$ cat config.mk
export PLATFORM = asap7
export DESIGN_NAME = serial_packet_decoder
export DESIGN_NICKNAME = d
export VERILOG_FILES = /design/src/rtl/serial_packet_decoder_pkg.sv /design/src/rtl/serial_pkt_buf.sv /design/src/rtl/serial_packet_decoder.sv
export SDC_FILE = /design/constraint.sdc
export NUM_CORES = 1
export LEC_CHECK = 0
export BUFFER_PORTS_ARGS = -buffer_cell BUFx2_ASAP7_75t_R
export CAP_MARGIN = 20
export CORE_ASPECT_RATIO = 2
export CORE_MARGIN = 1.2
export CORE_UTILIZATION = 35
export CORNER = BC
export DETAILED_ROUTE_END_ITERATION = 12
export PLACE_DENSITY_LB_ADDON = 0.3
export SETUP_SLACK_MARGIN = 50.0
export SLEW_MARGIN = 5
export SYNTH_ARGS = -nofsm -noshare
export SYNTH_HDL_FRONTEND = slang
export SYNTH_SLANG_ARGS = --single-unit
export TNS_END_PERCENT = 1
$ cat constraint.sdc
# times in ps, capacitances in fF
create_clock -name clk -period 405 [get_ports clk]
set_input_delay 20.25 -clock clk [delete_from_list [all_inputs] [get_ports clk]]
set_output_delay 20.25 -clock clk [all_outputs]
set_load 2 [all_outputs]
$ cat src/rtl/serial_packet_decoder_pkg.sv
// Shared definitions for the serial packet decoder.
// Holds the FSM state encodings used by the decoder top and its buffer.
package serial_packet_decoder_pkg;

    localparam logic [2:0] ST_SYNC    = 3'd0;
    localparam logic [2:0] ST_LEN     = 3'd1;
    localparam logic [2:0] ST_PAYLOAD = 3'd2;
    localparam logic [2:0] ST_CSUM    = 3'd3;
    localparam logic [2:0] ST_DRAIN   = 3'd4;

endpackage

$ cat src/rtl/serial_pkt_buf.sv
// Payload buffer: MaxLen x Width register array.
// Ports: clk; we_i/waddr_i/wdata_i synchronous write; raddr_i/rdata_c_o
// combinational read.
module serial_pkt_buf
    import serial_packet_decoder_pkg::*;
#(
    parameter int unsigned Width  = 8,
    parameter int unsigned MaxLen = 16,
    parameter int unsigned IdxW   = $clog2(MaxLen)
) (
    input  logic             clk,
    input  logic             we_i,
    input  logic [IdxW-1:0]  waddr_i,
    input  logic [Width-1:0] wdata_i,
    input  logic [IdxW-1:0]  raddr_i,
    output logic [Width-1:0] rdata_c_o
);

    logic [Width-1:0] mem_q [MaxLen];

    // Contents carry no reset; only bytes written in the current packet are read.
    always_ff @(posedge clk) begin
        if (we_i) mem_q[waddr_i] <= wdata_i;
    end

    assign rdata_c_o = mem_q[raddr_i];

endmodule

$ cat src/rtl/serial_packet_decoder.sv
// Serial packet decoder: frames SYNC, LEN, payload, CSUM from the receiver
// byte stream, buffers the payload and releases it over valid/ready once the
// checksum matches.
// Ports: clk, rst (async, active-high); rx_data/rx_finish from the receiver;
// out_data/out_valid/out_last/out_ready output stream; pkt_err and overrun
// one-cycle pulses; busy high outside SYNC.
module serial_packet_decoder
    import serial_packet_decoder_pkg::*;
#(
    parameter int unsigned      Width        = 8,
    parameter int unsigned      MaxLen       = 16,
    parameter logic [Width-1:0] SyncByte     = Width'(8'hA5),
    parameter int unsigned      TimeoutWidth = 16
) (
    input  logic             clk,
    input  logic             rst,
    input  logic [Width-1:0] rx_data,
    input  logic             rx_finish,
    output logic [Width-1:0] out_data,
    output logic             out_valid,
    input  logic             out_ready,
    output logic             out_last,
    output logic             pkt_err,
    output logic             overrun,
    output logic             busy
);

    localparam int unsigned IdxW = $clog2(MaxLen);
    localparam int unsigned LenW = $clog2(MaxLen + 1);
    localparam logic [TimeoutWidth-1:0] TmoOnes = '1;

    logic [2:0]              state_q, state_d;
    logic                    fin_q, ev_q;
    logic [Width-1:0]        data_q;
    logic [LenW-1:0]         len_q, len_d;
    logic [IdxW-1:0]         idx_q, idx_d, rd_q, rd_d, rd_addr;
    logic [Width-1:0]        csum_q, csum_d;
    logic [TimeoutWidth-1:0] tmo_q, tmo_d;
    logic                    tmo_fire;
    logic                    buf_we;
    logic [Width-1:0]        buf_rdata;
    logic [Width-1:0]        out_data_d;
    logic                    out_valid_d, out_last_d, pkt_err_d, overrun_d, busy_d;
    logic                    byte_ev;

    // Rising edge of the finish level marks a completed byte.
    assign byte_ev = rx_finish & ~fin_q;

    // Read ahead of the output register: index 0 while entering DRAIN, rd+1 during it.
    assign rd_addr = (state_q == ST_DRAIN) ? rd_q + IdxW'(1) : '0;

    serial_pkt_buf #(
        .Width  (Width),
        .MaxLen (MaxLen),
        .IdxW   (IdxW)
    ) u_buf (
        .clk       (clk),
        .we_i      (buf_we),
        .waddr_i   (idx_q),
        .wdata_i   (data_q),
        .raddr_i   (rd_addr),
        .rdata_c_o (buf_rdata)
    );

    // Edge detect, byte capture and all registered state/outputs.
    always_ff @(posedge clk or posedge rst) begin
        if (rst) begin
            fin_q     <= 1'b1;
            ev_q      <= 1'b0;
            data_q    <= '0;
            state_q   <= ST_SYNC;
            len_q     <= '0;
            idx_q     <= '0;
            rd_q      <= '0;
            csum_q    <= '0;
            tmo_q     <= '0;
            out_data  <= '0;
            out_valid <= 1'b0;
            out_last  <= 1'b0;
            pkt_err   <= 1'b0;
            overrun   <= 1'b0;
            busy      <= 1'b0;
        end else begin
            fin_q     <= rx_finish;
            ev_q      <= byte_ev;
            if (byte_ev) data_q <= rx_data;
            state_q   <= state_d;
            len_q     <= len_d;
            idx_q     <= idx_d;
            rd_q      <= rd_d;
            csum_q    <= csum_d;
            tmo_q     <= tmo_d;
            out_data  <= out_data_d;
            out_valid <= out_valid_d;
            out_last  <= out_last_d;
            pkt_err   <= pkt_err_d;
            overrun   <= overrun_d;
            busy      <= busy_d;
        end
    end

    // Next-state and output logic; the registered byte (ev_q/data_q) drives the FSM.
    always_comb begin
        state_d     = state_q;
        len_d       = len_q;
        idx_d       = idx_q;
        rd_d        = rd_q;
        csum_d      = csum_q;
        tmo_d       = tmo_q;
        tmo_fire    = 1'b0;
        buf_we      = 1'b0;
        out_data_d  = out_data;
        out_valid_d = out_valid;
        out_last_d  = out_last;
        pkt_err_d   = 1'b0;
        overrun_d   = 1'b0;

        // A raw byte event always clears the counter, so it beats saturation.
        if (byte_ev) begin
            tmo_d = '0;
        end else if (state_q == ST_LEN || state_q == ST_PAYLOAD || state_q == ST_CSUM) begin
            tmo_d    = tmo_q + TimeoutWidth'(1);
            tmo_fire = (tmo_q == TmoOnes - TimeoutWidth'(1));
        end

        case (state_q)
            ST_SYNC: begin
                if (ev_q && data_q == SyncByte) begin
                    state_d = ST_LEN;
                    tmo_d   = '0;
                end
            end
            ST_LEN: begin
                if (ev_q) begin
                    if (data_q == '0 || data_q > Width'(MaxLen)) begin
                        pkt_err_d = 1'b1;
                        state_d   = ST_SYNC;
                    end else begin
                        len_d   = LenW'(data_q);
                        csum_d  = data_q;
                        idx_d   = '0;
                        state_d = ST_PAYLOAD;
                    end
                end else if (tmo_fire) begin
                    pkt_err_d = 1'b1;
                    state_d   = ST_SYNC;
                end
            end
            ST_PAYLOAD: begin
                if (ev_q) begin
                    buf_we = 1'b1;
                    csum_d = csum_q + data_q;
                    idx_d  = idx_q + IdxW'(1);
                    if (LenW'(idx_q) == len_q - LenW'(1)) state_d = ST_CSUM;
                end else if (tmo_fire) begin
                    pkt_err_d = 1'b1;
                    state_d   = ST_SYNC;
                end
            end
            ST_CSUM: begin
                if (ev_q) begin
                    if (data_q == csum_q) begin
                        state_d     = ST_DRAIN;
                        rd_d        = '0;
                        out_valid_d = 1'b1;
                        out_data_d  = buf_rdata;
                        out_last_d  = (len_q == LenW'(1));
                    end else begin
                        pkt_err_d = 1'b1;
                        state_d   = ST_SYNC;
                    end
                end else if (tmo_fire) begin
                    pkt_err_d = 1'b1;
                    state_d   = ST_SYNC;
                end
            end
            ST_DRAIN: begin
                if (ev_q) overrun_d = 1'b1;
                if (out_valid && out_ready) begin
                    if (out_last) begin
                        out_valid_d = 1'b0;
                        out_last_d  = 1'b0;
                        state_d     = ST_SYNC;
                    end else begin
                        rd_d       = rd_q + IdxW'(1);
                        out_data_d = buf_rdata;
                        out_last_d = (LenW'(rd_q) + LenW'(1)) == (len_q - LenW'(1));
                    end
                end
            end
            default: begin
                state_d     = ST_SYNC;
                out_valid_d = 1'b0;
                out_last_d  = 1'b0;
            end
        endcase

        busy_d = (state_d != ST_SYNC);
    end

endmodule
# After elaboration in Yosys (flattened, before gate mapping)
# Memories as Yosys holds them, arrays and structs flattened.
# Index checks and enable logic that the tools add are counted.
word_totals:
  in_bits: 12
  memories: 1
  out_inout_bits: 13
  ramBits: 128
  word_cells: 119
  reg_bits: 63
op_classes:
  add_sub_neg: 6
  muxes: 58
  n_lt_le_gt_ge: 1
  n_eq_ne: 18
  bitwise: 4
  n_reduce_logical: 16
memory_table:
  columns: ["memory", "depth", "width", "rd", "rd_ports_with_merged_regs", "wr", "line_no", "text"]
  rows:
  - ["u_buf.mem_q", 16, 8, 1, 0, 1, "serial_pkt_buf.sv:19", "logic [Width-1:0] mem_q [MaxLen];"]
op_table:
  columns: ["cell", "count"]
  rows:
  - ["$mux W16", 4]
  - ["$mux W8", 7]
  - ["$mux W4", 8]
  - ["$pmux W8 S2", 2]
  - ["$mux W3", 9]
  - ["$mux W1", 21]
  - ["$add A16 B1 Y16 const B", 1]
  - ["$eq A16 B16 Y1 const B", 1]
  - ["$pmux W4 S2", 2]
  - ["$pmux W3 S5", 1]
  - ["$ne A2 B2 Y1 const B", 6]
  - ["$reduce_and A5 Y1", 2]
  - ["$pmux W1 S3", 3]
  - ["$add A4 B1 Y4 const B", 2]
  - ["$add A8 B8 Y8", 1]
  - ["$eq A8 B8 Y1", 1]
  - ["$eq A8 B8 Y1 const B", 1]
  - ["$gt A8 B5 Y1 const B", 1]
  - ["$logic_not A8 Y1", 1]
  - ["$reduce_and A4 Y1", 2]
  - ["$eq A3 B2 Y1 const B", 2]
  - ["$add A4 B1 Y5 const B", 1]
  - ["$eq A4 B5 Y1", 1]
  - ["$eq A5 B1 Y1 const B", 1]
  - ["other kinds (15)", 22]

# Longest topological paths before layout
# Gate-level depths: netlist of run 1.
depth:
  word_depth: 9
  ltp_mapped: 13
  ltp_nobuf: 11

# Modules after synthesis
# From an unflattened synthesis of run 1, not the netlist that was laid out.
unflattened:
  hier_cells: 1058
  hier_area_um2: 143.117
modules_own_cells:
  columns: ["module", "instances", "area_per_inst_um2", "cells_each"]
  rows:
  - ["serial_pkt_buf", 1, 90.250, 694]
  - ["serial_packet_decoder", 1, 52.867, 364]

# Least setup slack after synthesis of run 1
# Ideal clock, no wire load.
synth_timing:
  path_type: "reg-to-reg"
  start: "reg data_q[0]"
  end: "reg csum_q[6]"
  setup_ps: 15.6
  t_arrival_ps: 320.8
  n_path_buf: 2
  setup_slack_ps: 68.6
  stages_incl_launch_ff: 13
  cell_sequence: "DFFASRHQNx1 BUFx2 BUFx2 NOR2x1 FAx1 MAJx2 MAJx2 INVx1 FAx1 FAx1 OR5x1 OA211x2 OAI22x1"
synth_between:
  elab_chain_len: 4
synth_rtl:
  columns: ["element", "line_no", "text"]
  rows:
  - ["from (decl)", "serial_packet_decoder.sv:34", "logic [Width-1:0] data_q;"]
  - ["from (signal assigned)", "serial_packet_decoder.sv:86", "if (byte_ev) data_q <= rx_data;"]
  - ["$gt A8 B5 Y1 or $logic_not A8 Y1 (tied branches)", "serial_packet_decoder.sv:135", "if (data_q == '0 || data_q > Width'(MaxLen)) begin"]
  - ["$logic_or A1 B1 Y1", "serial_packet_decoder.sv:135", null]
  - ["$ne A2 B2 Y1 (no line)", null, null]
  - ["$reduce_and A4 Y1 (no line)", null, null]
  - ["to (signal assigned)", "serial_packet_decoder.sv:91", "csum_q <= csum_d;"]
  - ["to (decl)", "serial_packet_decoder.sv:37", "logic [Width-1:0] csum_q, csum_d;"]
# Several ways; a longest one is shown, not always the timed one. The select of a mux whose other input is x is not followed.
# A chain may end at the register's enable or synchronous reset.

# Final worst setup path of run 1
layout_timing:
  start: "reg state_q[1]"
  end: "mem u_buf.mem_q[10][0]"
layout_between:
  elab_chain_len: 4
layout_rtl:
  columns: ["element", "line_no", "text"]
  rows:
  - ["from (decl)", "serial_packet_decoder.sv:32", "logic [2:0] state_q, state_d;"]
  - ["from (signal assigned)", "serial_packet_decoder.sv:87", "state_q <= state_d;"]
  - ["$eq A3 B2 Y1", "serial_packet_decoder.sv:126", "case (state_q)"]
  - ["$mux W1", "serial_packet_decoder.sv:126", null]
  - ["$mux W1", "serial_pkt_buf.sv:23", "if (we_i) mem_q[waddr_i] <= wdata_i;"]
  - ["$mux W1 (not written as such)", "serial_pkt_buf.sv:23", null]
  - ["to (decl)", "serial_pkt_buf.sv:19", null]
# No other way between the ends.

==> results of run 1 <==
area by class of cell:
cell class / count / area (um^2) / share of cell area
clock inverters: 11 / 1.21 / 0.00750
inverters: 64 / 2.87 / 0.0178
flip-flops and latches: 191 / 61.2 / 0.379
clock buffers: 21 / 6.69 / 0.0415
multi-input cells: 740 / 75.4 / 0.467
tie cells: 63 / 2.76 / 0.0171
repair buffers: 65 / 4.96 / 0.0307
well taps: 214 / 6.24 / 0.0387
synthesized netlist by cell type (all sizes together):
master,count,share of area
OA211,30,0.024
DFFHQN,128,0.25
DFFASRHQN,63,0.16
OR5,2,0.0016
XNOR2,18,0.020
OAI22,5,0.0049
AOI22,2,0.0020
OA22,1,0.00098
OR4,26,0.019
OR3,40,0.024
FA,4,0.0055
OR2,24,0.014
AOI21,30,0.024
AND5,4,0.0032
AO33,3,0.0030
AND4,8,0.0056
AO32,8,0.0063
TIEHI,1,0.00030
OA21,169,0.12
AND3,40,0.024
AOI211,7,0.0083
OAI21,9,0.0071
NOR2,15,0.0089
OA31,2,0.0030
NOR3,1,0.0011
NAND2,191,0.11
AND2,40,0.024
BUF,84,0.058
XOR2,15,0.016
AO21,36,0.021
MAJ,4,0.0035
AO221,6,0.0059
INV,64,0.019
final timing paths:
| kind | cells after the start | to | slack, ps |
|---|---|---|---|
| worst max-delay path | 8 | u_buf.mem_q[10][0] | 86 |
| worst min-delay path | 4 | tmo_q[4] | 0.2 |
| worst max register to register | 8 | u_buf.mem_q[10][0] | 86 |
| worst min register to register | 1 | u_buf.mem_q[7][0] | 36 |
| max in group asynchronous | 5 | out_data[6] | 315 |
| min in group clk | 5 | data_q[1] | 6 |
power by group:
| part | leakage (nW) | switching [mW] | internal, mW | total (mW) |
|---|---|---|---|---|
| Combinational | 74.9 | 0.0678 | 0.0428 | 0.111 |
| Clock | 7.54 | 0.320 | 0.497 | 0.817 |
| Sequential | 22.6 | 0.0150 | 0.632 | 0.647 |
| Total | 105 | 0.403 | 1.17 | 1.57 |
flip-flops by register name, indices dropped and copies added (netlist names):
signal       count
busy             1
csum_q           8
data_q           8
ev_q             1
fin_q            1
idx_q            4
len_q            5
out_data         8
out_last         1
out_valid        1
overrun          1
pkt_err          1
rd_q             4
state_q          3
tmo_q           16
u_buf.mem_q    128
metal layers:
layer	part of all wire	vias to the layer above	track usage
M1	-	3714	-
M2	0.34	5642	0.140
M3	0.59	329	0.181
M4	0.041	38	0.0145
M5	0.027	0	0.0211
M6	0	0	0
M7	0	-	0
through the flow:
step                cells  power (mW)  area [um^2]  hold slack (ps)
detailed placement   1311       0.772          152             22.9
global route         1369        1.61          161             3.66
global placement     1311       0.772          152             22.8
floorplan            1142       0.756          151             10.3
CTS                  1369        1.59          161            0.402
finish               1369        1.57          161            0.192
cell families after synthesis:
logic type,Yosys count,share of synthesized area
flip-flops,191,0.413
XOR/XNOR,33,0.0359
buffers and inverters,148,0.0772
AO/OA/AOI/OAI,308,0.226
adder cells (fa/ha/maj),8,0.00906
AND/OR/NAND/NOR,391,0.238
other,1,0.000295
worst reg2reg max path: stages, from the launching register on:
cell	delay, ps
DFFASRHQNx1	69
INVx1	26
AND3x1	21
BUFx3	24
OA21x2	27
NAND2x2	21
OR4x1	74
AND2x2	32
AOI21x1	9
repair_timing:
| action | in CTS | in global routing |
|---|---|---|
| hold endpoints to repair | 46 | 0 |
| resized for setup | 0 | 0 |
| hold buffers | 26 | 0 |
==> metrics.csv, run 1 <==
stage,metric,value,unit
outcome,status,completed,
setup_path,CP cell instances,INVx1 > AND3x1 > BUFx3 > OA21x2 > NAND2x2 > OR4x1 > AND2x2 > AOI21x1,
power,maximum VDD drop,4400,uV
setup_path,Setup crit end kind,flip-flop,
grt,largest net degree at the start of global routing,38,
finish,share of layout cells above drive strength 1,0.362,
finish,most frequent cells in the layout,"190 x NAND2x1, 169 x OA21x2, 128 x DFFHQNx1, 63 x DFFASRHQNx1, 63 x TIEHIx1",
detailed_routing,DR WL/cell,2.38,um
detailed_routing,vias per cell,7.10,
die,Die X,16.9,um
timing,RSZ-0062 raised after global routing,no,
flow_run,number of max-cap violations,0,
timing,final worst path period need,319,ps
yosys,synthesized flop and latch total,191,
cts,clock-pin transition on the worst setup and hold timing paths,15,ps
finish,"Net count, final",1158,
detailed_routing,initial DRC count,220,
setup_path,crit-path max cell delay,69,ps
setup_path,cell family with most CP delay,simple AND/OR/NAND/NOR gates,
setup_path,"Buf+Inv Stages, Crit Path",2,
setup_path,slowest CP cell,DFFASRHQNx1,
detailed_routing,remaining antenna violation count,0,
timing,Hold Fails Final Rpt,0,
grt,GRT Total Usage,0.0746,
cts,CTS root buf,BUFx8,
grt,global-route wire length before repair,4940,um
detailed_routing,routed wire length,3260,um
timing,max-slew violation count,0,
setup_path,Crit path required time,453,ps
timing,worst setup margin,85.8,ps
grt,number of global-route vias before repair,8946,
setup_path,WP data arrival,367,ps
placed_design,GPL Wtd Cong,0.580,
detailed_routing,Vias,9723,
cts,CTS Buf Count,17,
timing,Final Setup Violations,0,
cts,clk sink count,191,
detailed_routing,M3 routed WL,1920,um
finish,Antenna diodes,0,
placed_design,DP Wirelength,2370,um
setup_path,Critical R2R Launch,state_q[1],
power,PwrDens,9760,nW/um^2
yosys,synthesized area per cell,0.137,um^2
detailed_routing,DR WL M4,134,um
timing,maximum clock frequency,3130,MHz
finish,area growth from synthesis to layout,8.95,%
setup_path,WS Path Type,flip-flop to flip-flop,
worst_hold_path,Min-Delay Path Class,input pin to async pin,
finish,# fillers,2043,
power,Pleak,105,nW
timing,Max Clock Skew,7.75,ps
setup_path,critical path peak fanout,19,
yosys,"Seq/Total Area, Yosys",0.413,
grt,global route total overflow,0,
detailed_routing,First-pass DRT Iterations,4,
timing,Setup TNS Final,0,ps
timing,slew of the pin with the lowest slew margin,149,ps
die,I/O pin cnt,25,
detailed_routing,# DRC,0,
cts,H-tree depth,4,
finish,"most common cell after layout, fill and taps aside",NAND2x1,
die,Initial Util,0.354,
setup_path,Setup crit start,state_q[1],
timing,fin crit share,0.788,
yosys,cells after synthesis,1080,
cts,TritonCTS clock tree,built,
cts,# Post-CTS Setup Buffers,0,
cts,clk buf depth,2,
cts,clock latency on the worst-skew pair,64,ps
timing,Rel. slew slack,0.535,
die,core area,418,um^2
finish,final core occ,0.386,
detailed_routing,wl on M2,1120,um
setup_path,CP Launch Type,flip-flop,
placed_design,I/O Buffers,24,
yosys,synth unique cells,48,
die,Chip Height,31.5,um
yosys,Mapped Area,148,um^2
yosys,synth warn,1,
die,total die area,533,um^2
die,site row count,107,
placed_design,DP Worst Slack,96.7,ps
Note: power is estimated with default switching activity, not from simulation.
==> run 2, diff against run 1 <==
ABC_AREA = 1   (was unset)
clock period = 270 ps   (was 405 ps; I/O delays follow)
==> run 2 against run 1 <==
Clock-buffer cell count increased by 2. Clock skew is 1.7 ps higher. Die area grew 3.7%. Cell count rose by 14%. Sequential share of layout area fell by 2.9 points. Register-to-register slack got worse by 61 ps. Largest power group unchanged. Routed wire length increased by 4.7%. First-iteration DRC count is 31% lower. Synthesized cell count grew 10%.
==> metrics.csv, run 2 <==
stage,metric,value,unit,change
detailed_routing,# DRC,0,,unchanged
finish,Antenna diodes,0,,unchanged
setup_path,slowest CP cell,DFFASRHQNx1,,
cts,H-tree depth,4,,unchanged
timing,max-slew violation count,0,,unchanged
yosys,synth unique cells,40,,-17%
detailed_routing,Vias,9919,,+2.0%
grt,global-route wire length before repair,5200,um,+5.2%
cts,clk buf depth,2,,unchanged
yosys,synthesized area per cell,0.129,um^2,-5.7%
detailed_routing,DR WL/cell,2.19,um,-7.9%
die,I/O pin cnt,25,,unchanged
detailed_routing,First-pass DRT Iterations,4,,unchanged
finish,share of layout cells above drive strength 1,0.235,,-0.127
timing,Max Clock Skew,9.41,ps,+1.66 ps
placed_design,I/O Buffers,24,,unchanged
timing,final worst path period need,245,ps,-73.9 ps
yosys,share of flip-flops with an asynchronous set or reset,0.330,,unchanged
timing,RSZ-0062 raised after global routing,yes,,
grt,GRT Total Usage,0.0762,,+0.00155
yosys,largest area contributor in the netlist,DFFHQNx1,,
yosys,Mapped Area,154,um^2,+4.2%
cts,clock-pin transition on the worst setup and hold timing paths,12,ps,-2 ps
setup_path,CP Launch Type,flip-flop,,
setup_path,reg2reg path depth,9,,+1
grt,number of global-route vias before repair,9159,,+2.4%
timing,maximum clock frequency,4080,MHz,+30%
worst_hold_path,hold path depth,5,,
setup_path,Critical R2R Launch,data_q[0],,
setup_path,CP cell instances,NOR2x2 > FAx1 > OA21x2 > OAI22x1 > FAx1 > FAx1 > NOR2x1 > AO21x1 > AOI21x1,,
yosys,"Seq/Total Area, Yosys",0.397,,-0.0166
timing,Hold WS,7.12,ps,+6.93 ps
die,Initial Util,0.354,,about the same
setup_path,critical path peak fanout,2,,-17
setup_path,Setup crit start,data_q[0],,
power,maximum VDD drop,5850,uV,+33%
finish,Top reg by flops,u_buf.mem_q,,
outcome,status,completed,,
yosys,"Top FF cell, synth",DFFHQNx1,,
cts,clock latency on the worst-skew pair,64,ps,about the same
setup_path,Setup crit end kind,flip-flop,,
detailed_routing,remaining antenna violation count,0,,unchanged
cts,TritonCTS clock tree,built,,
yosys,leading cell type by number of instances after synthesis,NOR2x1,,
yosys,most frequent cells after synthesis,"171 x NOR2x1, 146 x INVx1, 132 x AO21x1, 128 x DFFHQNx1, 123 x NAND2x1",,
finish,most frequent cells in the layout,"170 x NOR2x1, 145 x INVx1, 132 x AO21x1, 128 x DFFHQNx1, 123 x NAND2x1",,
die,total die area,553,um^2,+3.7%
power,Pleak,111,nW,+5.2%
worst_hold_path,Min-Delay Path Class,input pin to flip-flop,,
cts,clk sink count,191,,unchanged
flow_run,number of max-cap violations,0,,unchanged
cts,CTS Buf Count,17,,unchanged
grt,largest net degree at the start of global routing,34,,-11%
setup_path,"setup slack, reg-to-reg",25,ps,-61 ps
timing,Setup TNS Final,0,ps,unchanged
grt,global route total overflow,0,,unchanged
finish,# fillers,2160,,+5.7%
cts,CTS root buf,BUFx8,,
setup_path,Crit path required time,318,ps,-135 ps
timing,Final Setup Violations,0,,unchanged
worst_hold_path,Hold EP,fin_q,,
setup_path,crit-path max cell delay,50,ps,-18 ps
setup_path,reg-to-reg endpoint,csum_q[5],,
die,site row count,109,,+1.9%
setup_path,cell family with most CP delay,adder cells,,
die,Die X,17.2,um,+1.8%
finish,top flop regs,"u_buf.mem_q x128, tmo_q x16",,
placed_design,DP Wirelength,2610,um,+10%
yosys,cells after synthesis,1193,,+10%
timing,slew of the pin with the lowest slew margin,135,ps,-13.6 ps
worst_hold_path,critical hold path startpoint,rx_finish,,
timing,Hold Fails Final Rpt,0,,unchanged
timing,Rel. slew slack,0.578,,+0.0427
yosys,synth warn,1,,unchanged
die,Chip Height,32.1,um,+1.9%
detailed_routing,initial DRC count,151,,-31%
setup_path,"Buf+Inv Stages, Crit Path",0,,-2
placed_design,GPL Wtd Cong,0.571,,-1.5%
setup_path,CP most frequent cell,FAx1,,
die,core area,435,um^2,+4.1%
timing,fin crit share,0.909,,+0.120
yosys,top cell type's share of synthesized area,0.242,,-0.0101
yosys,top post-synthesis cells by area,"DFFHQNx1 24%, DFFASRHQNx1 15%, NOR2x1 9.7%, AO21x1 7.5%, NAND2x1 7.0%",,
finish,Largest register FFs,128,,unchanged
finish,area growth from synthesis to layout,13.3,%,
finish,"most common cell after layout, fill and taps aside",NOR2x1,,
setup_path,WP data arrival,293,ps,-74 ps
power,PwrDens,13400,nW/um^2,+37%
finish,"Net count, final",1341,,+16%
detailed_routing,vias per cell,6.37,,-10%
setup_path,WS Path Type,flip-flop to flip-flop,,
yosys,synthesized flop and latch total,191,,unchanged
detailed_routing,routed wire length,3410,um,+4.7%
run 2: kinds of logic (layout without fill, tap and decap cells):
group | after synthesis | after routing | synth area share
other cells | 1 | 63 | 0.000284
xor+xnor | 24 | 24 | 0.0250
fa+ha+maj | 4 | 4 | 0.00529
compound gates | 352 | 352 | 0.242
simple gates | 394 | 394 | 0.244
flops | 191 | 191 | 0.397
buf+inv | 227 | 310 | 0.0870
run 2: how the worst max path moves through the flow:
| stage | endpoint | slack (ps) | cells after the start |
|---|---|---|---|
| after floorplan | csum_q[5] | 16 | 11 |
| after global placement | csum_q[5] | 21 | 9 |
| after detailed placement | csum_q[5] | 20 | 9 |
| after CTS | csum_q[5] | 23 | 9 |
| after global routing | csum_q[5] | 17 | 9 |
| final | csum_q[5] | 25 | 9 |
run 2: area by class of cell:
type / instances / area (um^2) / area share
clock buffer: 23 / 6.56 / 0.0375
clock inverter: 9 / 1.08 / 0.00617
inverter: 157 / 7.10 / 0.0406
multi-input combinational: 774 / 79.6 / 0.456
sequential: 191 / 61.2 / 0.350
tap: 218 / 6.36 / 0.0364
tie: 63 / 2.76 / 0.0158
timing repair buffer: 121 / 10.1 / 0.0580
run 2: repair_timing:
| action | 4_1_cts | 5_1_grt |
|---|---|---|
| hold buffers | 43 | 0 |
| hold endpoints to repair | 46 | 0 |
| resized for setup | 2 | 0 |
| pin swaps | 3 | 1 |
| setup endpoints to repair | 139 | 70 |
| gates cloned | 0 | 0 |
| setup buffers | 2 | 0 |
run 2: stage by stage:
step                      utilization  total power, mW  area, um^2  worst slack (ps)  cells
after CTS                       0.401             2.36         175              23.1   1556
final                           0.401             2.34         175              24.7   1556
after detailed placement        0.376             1.16         164              20.1   1479
after global routing            0.401             2.39         175              16.6   1556
after floorplan                     -             1.12         157              16.0   1255
after global placement          0.376             1.16         164              21.3   1479
run 2: worst min-delay path, stage by stage:
cell and delay [ps]:
BUFx2 10, BUFx2 12, BUFx2 12, BUFx2 13, BUFx2 19
run 2: per-layer routing:
layer / track usage / vias to the layer above / wire (um)
M1: - / 3993 / -
M2: 0.144 / 5603 / 1170
M3: 0.186 / 279 / 2020
M4: 0.0131 / 44 / 136
M5: 0.0197 / 0 / 82
M6: 0 / 0 / 0
M7: 0 / - / 0
run 2: power by group:
part | internal, mW | total [mW] | switching [mW]
clock network | 0.720 | 1.19 | 0.474
registers | 0.945 | 0.958 | 0.0130
logic | 0.0701 | 0.189 | 0.119
==> run 3, diff against run 2 <==
ABC_AREA = unset   (was 1)
==> run 3 against run 2 <==
The run now ends with setup timing unresolved. Critical path depth rose by 3. Setup slack worse by 27 ps. Non-clock buffer count increased by 22. First-iteration DRC count rose by 64%. Critical path type unchanged. Largest power group unchanged.
==> metrics.csv, run 3 (synthesis results as in run 1) <==
stage,metric,value,unit,change
die,I/O pin cnt,25,,unchanged
detailed_routing,DR WL/cell,2.34,um,+6.5%
power,Net Sw Frac,0.273,,+0.0145
grt,global-route wire length before repair,5150,um,-1.0%
finish,Reg area,61.2,um^2,unchanged
finish,Antenna diodes,0,,unchanged
power,Combinational Power Share,0.088,,+0.007
placed_design,I/O Buffers,24,,unchanged
timing,Rel. slew slack,0.726,,+0.148
cts,clock latency on the worst-skew pair,63,ps,about the same
cts,CTS Buf Count,17,,unchanged
power,PwrDens,13000,nW/um^2,-3.1%
detailed_routing,initial DRC count,248,,+64%
timing,slew of the pin with the lowest slew margin,87.8,ps,-47.3 ps
worst_hold_path,Min-Delay Path Class,input pin to async pin,,
setup_path,critical path peak fanout,3,,+1
cts,clock-pin transition on the worst setup and hold timing paths,13,ps,about the same
die,core area,418,um^2,-4.0%
detailed_routing,routed wire length,3380,um,-0.97%
cts,clk buf depth,2,,unchanged
placed_design,DP Worst Slack,-10.8,ps,-31.0 ps
detailed_routing,# DRC,0,,unchanged
timing,Final Setup Violations,1,,+1
finish,"Design Area, Final",175,um^2,about the same
placed_design,DP Wirelength,2540,um,-2.7%
finish,top flop regs,"u_buf.mem_q x128, tmo_q x16",,
timing,RSZ-0062 raised after global routing,yes,,
die,total die area,533,um^2,-3.6%
setup_path,Crit path required time,315,ps,-3 ps
cts,TritonCTS clock tree,built,,
finish,"Net count, final",1236,,-7.8%
die,site row count,107,,-1.8%
cts,clk sink count,191,,unchanged
grt,number of global-route vias before repair,9167,,+0.087%
power,Net Switching,0.620,mW,+2.3%
detailed_routing,First-pass DRT Iterations,4,,unchanged
grt,global route total overflow,0,,unchanged
finish,# fillers,2090,,-3.2%
die,Chip Height,31.5,um,-1.9%
timing,Hold Fails Final Rpt,0,,unchanged
finish,area of the multi-input gates,81.2,um^2,+1.9%
outcome,failing checks,setup timing,,
outcome,status,finished with violations,,
finish,Layout Cells excl Fill,1447,,-7.0%
die,Initial Util,0.354,,about the same
placed_design,Cells after DPL,1377,,-6.9%
timing,Max Clock Skew,7.00,ps,-2.41 ps
timing,worst setup margin,-2.50,ps,-27.2 ps
power,maximum VDD drop,6770,uV,+16%
grt,GRT Total Usage,0.0782,,+0.00205
die,Die X,16.9,um,-1.7%
cts,CTS root buf,BUFx8,,
setup_path,WS Path Type,flip-flop to flip-flop,,
detailed_routing,Vias,9884,,-0.35%
cts,H-tree depth,4,,unchanged
setup_path,Setup crit end kind,flip-flop,,
finish,share of layout cells above drive strength 1,0.474,,+0.240
finish,area growth from synthesis to layout,18.1,%,
power,clock power share,0.488,,-0.022
placed_design,placed cell areas,158,um^2,-3.3%
finish,most frequent cells in the layout,"169 x OA21x2, 128 x DFFHQNx1, 112 x NAND2x1, 79 x NAND2x2",,
finish,"most common cell after layout, fill and taps aside",OA21x2,,
timing,max-slew violation count,0,,unchanged
detailed_routing,vias per cell,6.83,,+7.2%
timing,fin crit share,1.01,,+0.101
timing,maximum clock frequency,3670,MHz,-10%
detailed_routing,remaining antenna violation count,0,,unchanged
placed_design,GPL Wtd Cong,0.555,,-2.8%
finish,final core occ,0.418,,+0.0166
finish,Top reg by flops,u_buf.mem_q,,
flow_run,number of max-cap violations,0,,unchanged
timing,Setup TNS Final,-2.50,ps,-2.50 ps
setup_path,CP Launch Type,flip-flop,,
grt,largest net degree at the start of global routing,27,,-21%
power,Cell Int Power,1.65,mW,-5.0%
finish,Largest register FFs,128,,unchanged
timing,final worst path period need,272,ps,+27.2 ps
setup_path,WP data arrival,318,ps,+24 ps
power,sequential group share of total power,0.424,,+0.015
setup_path,reg2reg path depth,12,,+3
power,Pleak,126,nW,+14%
run 3: cell type report:
class	instances	share of cell area
Inverter	64	0.0168
Multi-Input combinational cell	740	0.464
Tie cell	63	0.0158
Clock inverter	14	0.00992
Timing Repair Buffer	143	0.0761
Sequential cell	191	0.350
Tap cell	214	0.0357
Clock buffer	18	0.0314
run 3: what timing repair did:
action                     in CTS  in global routing
setup endpoints to repair     172                172
gates cloned                    0                  0
hold buffers                   37                  0
gates resized for setup       109                  4
hold endpoints to repair       42                  0
pin swaps                     207                186
setup buffers                   1                  0
run 3: power by group through the flow:
stage	registers, mW	logic (mW)	clock network, mW
6_report	0.962	0.199	1.11
5_1_grt	0.963	0.208	1.15
4_1_cts	0.963	0.200	1.12
3_3_place_gp	0.992	0.185	0
3_5_place_dp	0.992	0.186	0
2_1_floorplan	0.990	0.146	0
run 3: final timing paths:
kind	from	to	slack (ps)
max	data_q[0]	csum_q[6]	-2
min	rst	csum_q[0]	5
max reg2reg	data_q[0]	csum_q[6]	-2
min reg2reg	u_buf.mem_q[3][0]	u_buf.mem_q[3][0]	36
max in group asynchronous	rst	out_data[7]	197
min in group clk	rx_data[7]	data_q[7]	10
run 3: per-layer routing:
metal,track usage,wire length [um],up-vias
M7,0,0,-
M6,0,0,0
M5,0.0182,56,0
M4,0.0143,131,35
M3,0.199,2120,264
M2,0.138,1080,5715
M1,-,-,3870
run 3: worst max-delay path, stage by stage (launching register included):
cell and delay, ps:
DFFASRHQNx1 50, NOR2x2 11, FAx1 17, MAJx2 24, MAJx2 20, INVx2 7, FAx1 21, FAx1 31
BUFx3 21, AND3x1 19, OAI21x1 8, OA21x2 14, OAI22x1 10
run 3: per-stage QoR:
stage / hold WS, ps / power [mW]
floorplan: 3.53 / 1.14
global placement: 15.7 / 1.18
detailed placement: 16.0 / 1.18
CTS: 1.80 / 2.28
global route: 4.44 / 2.32
finish: 5.01 / 2.27
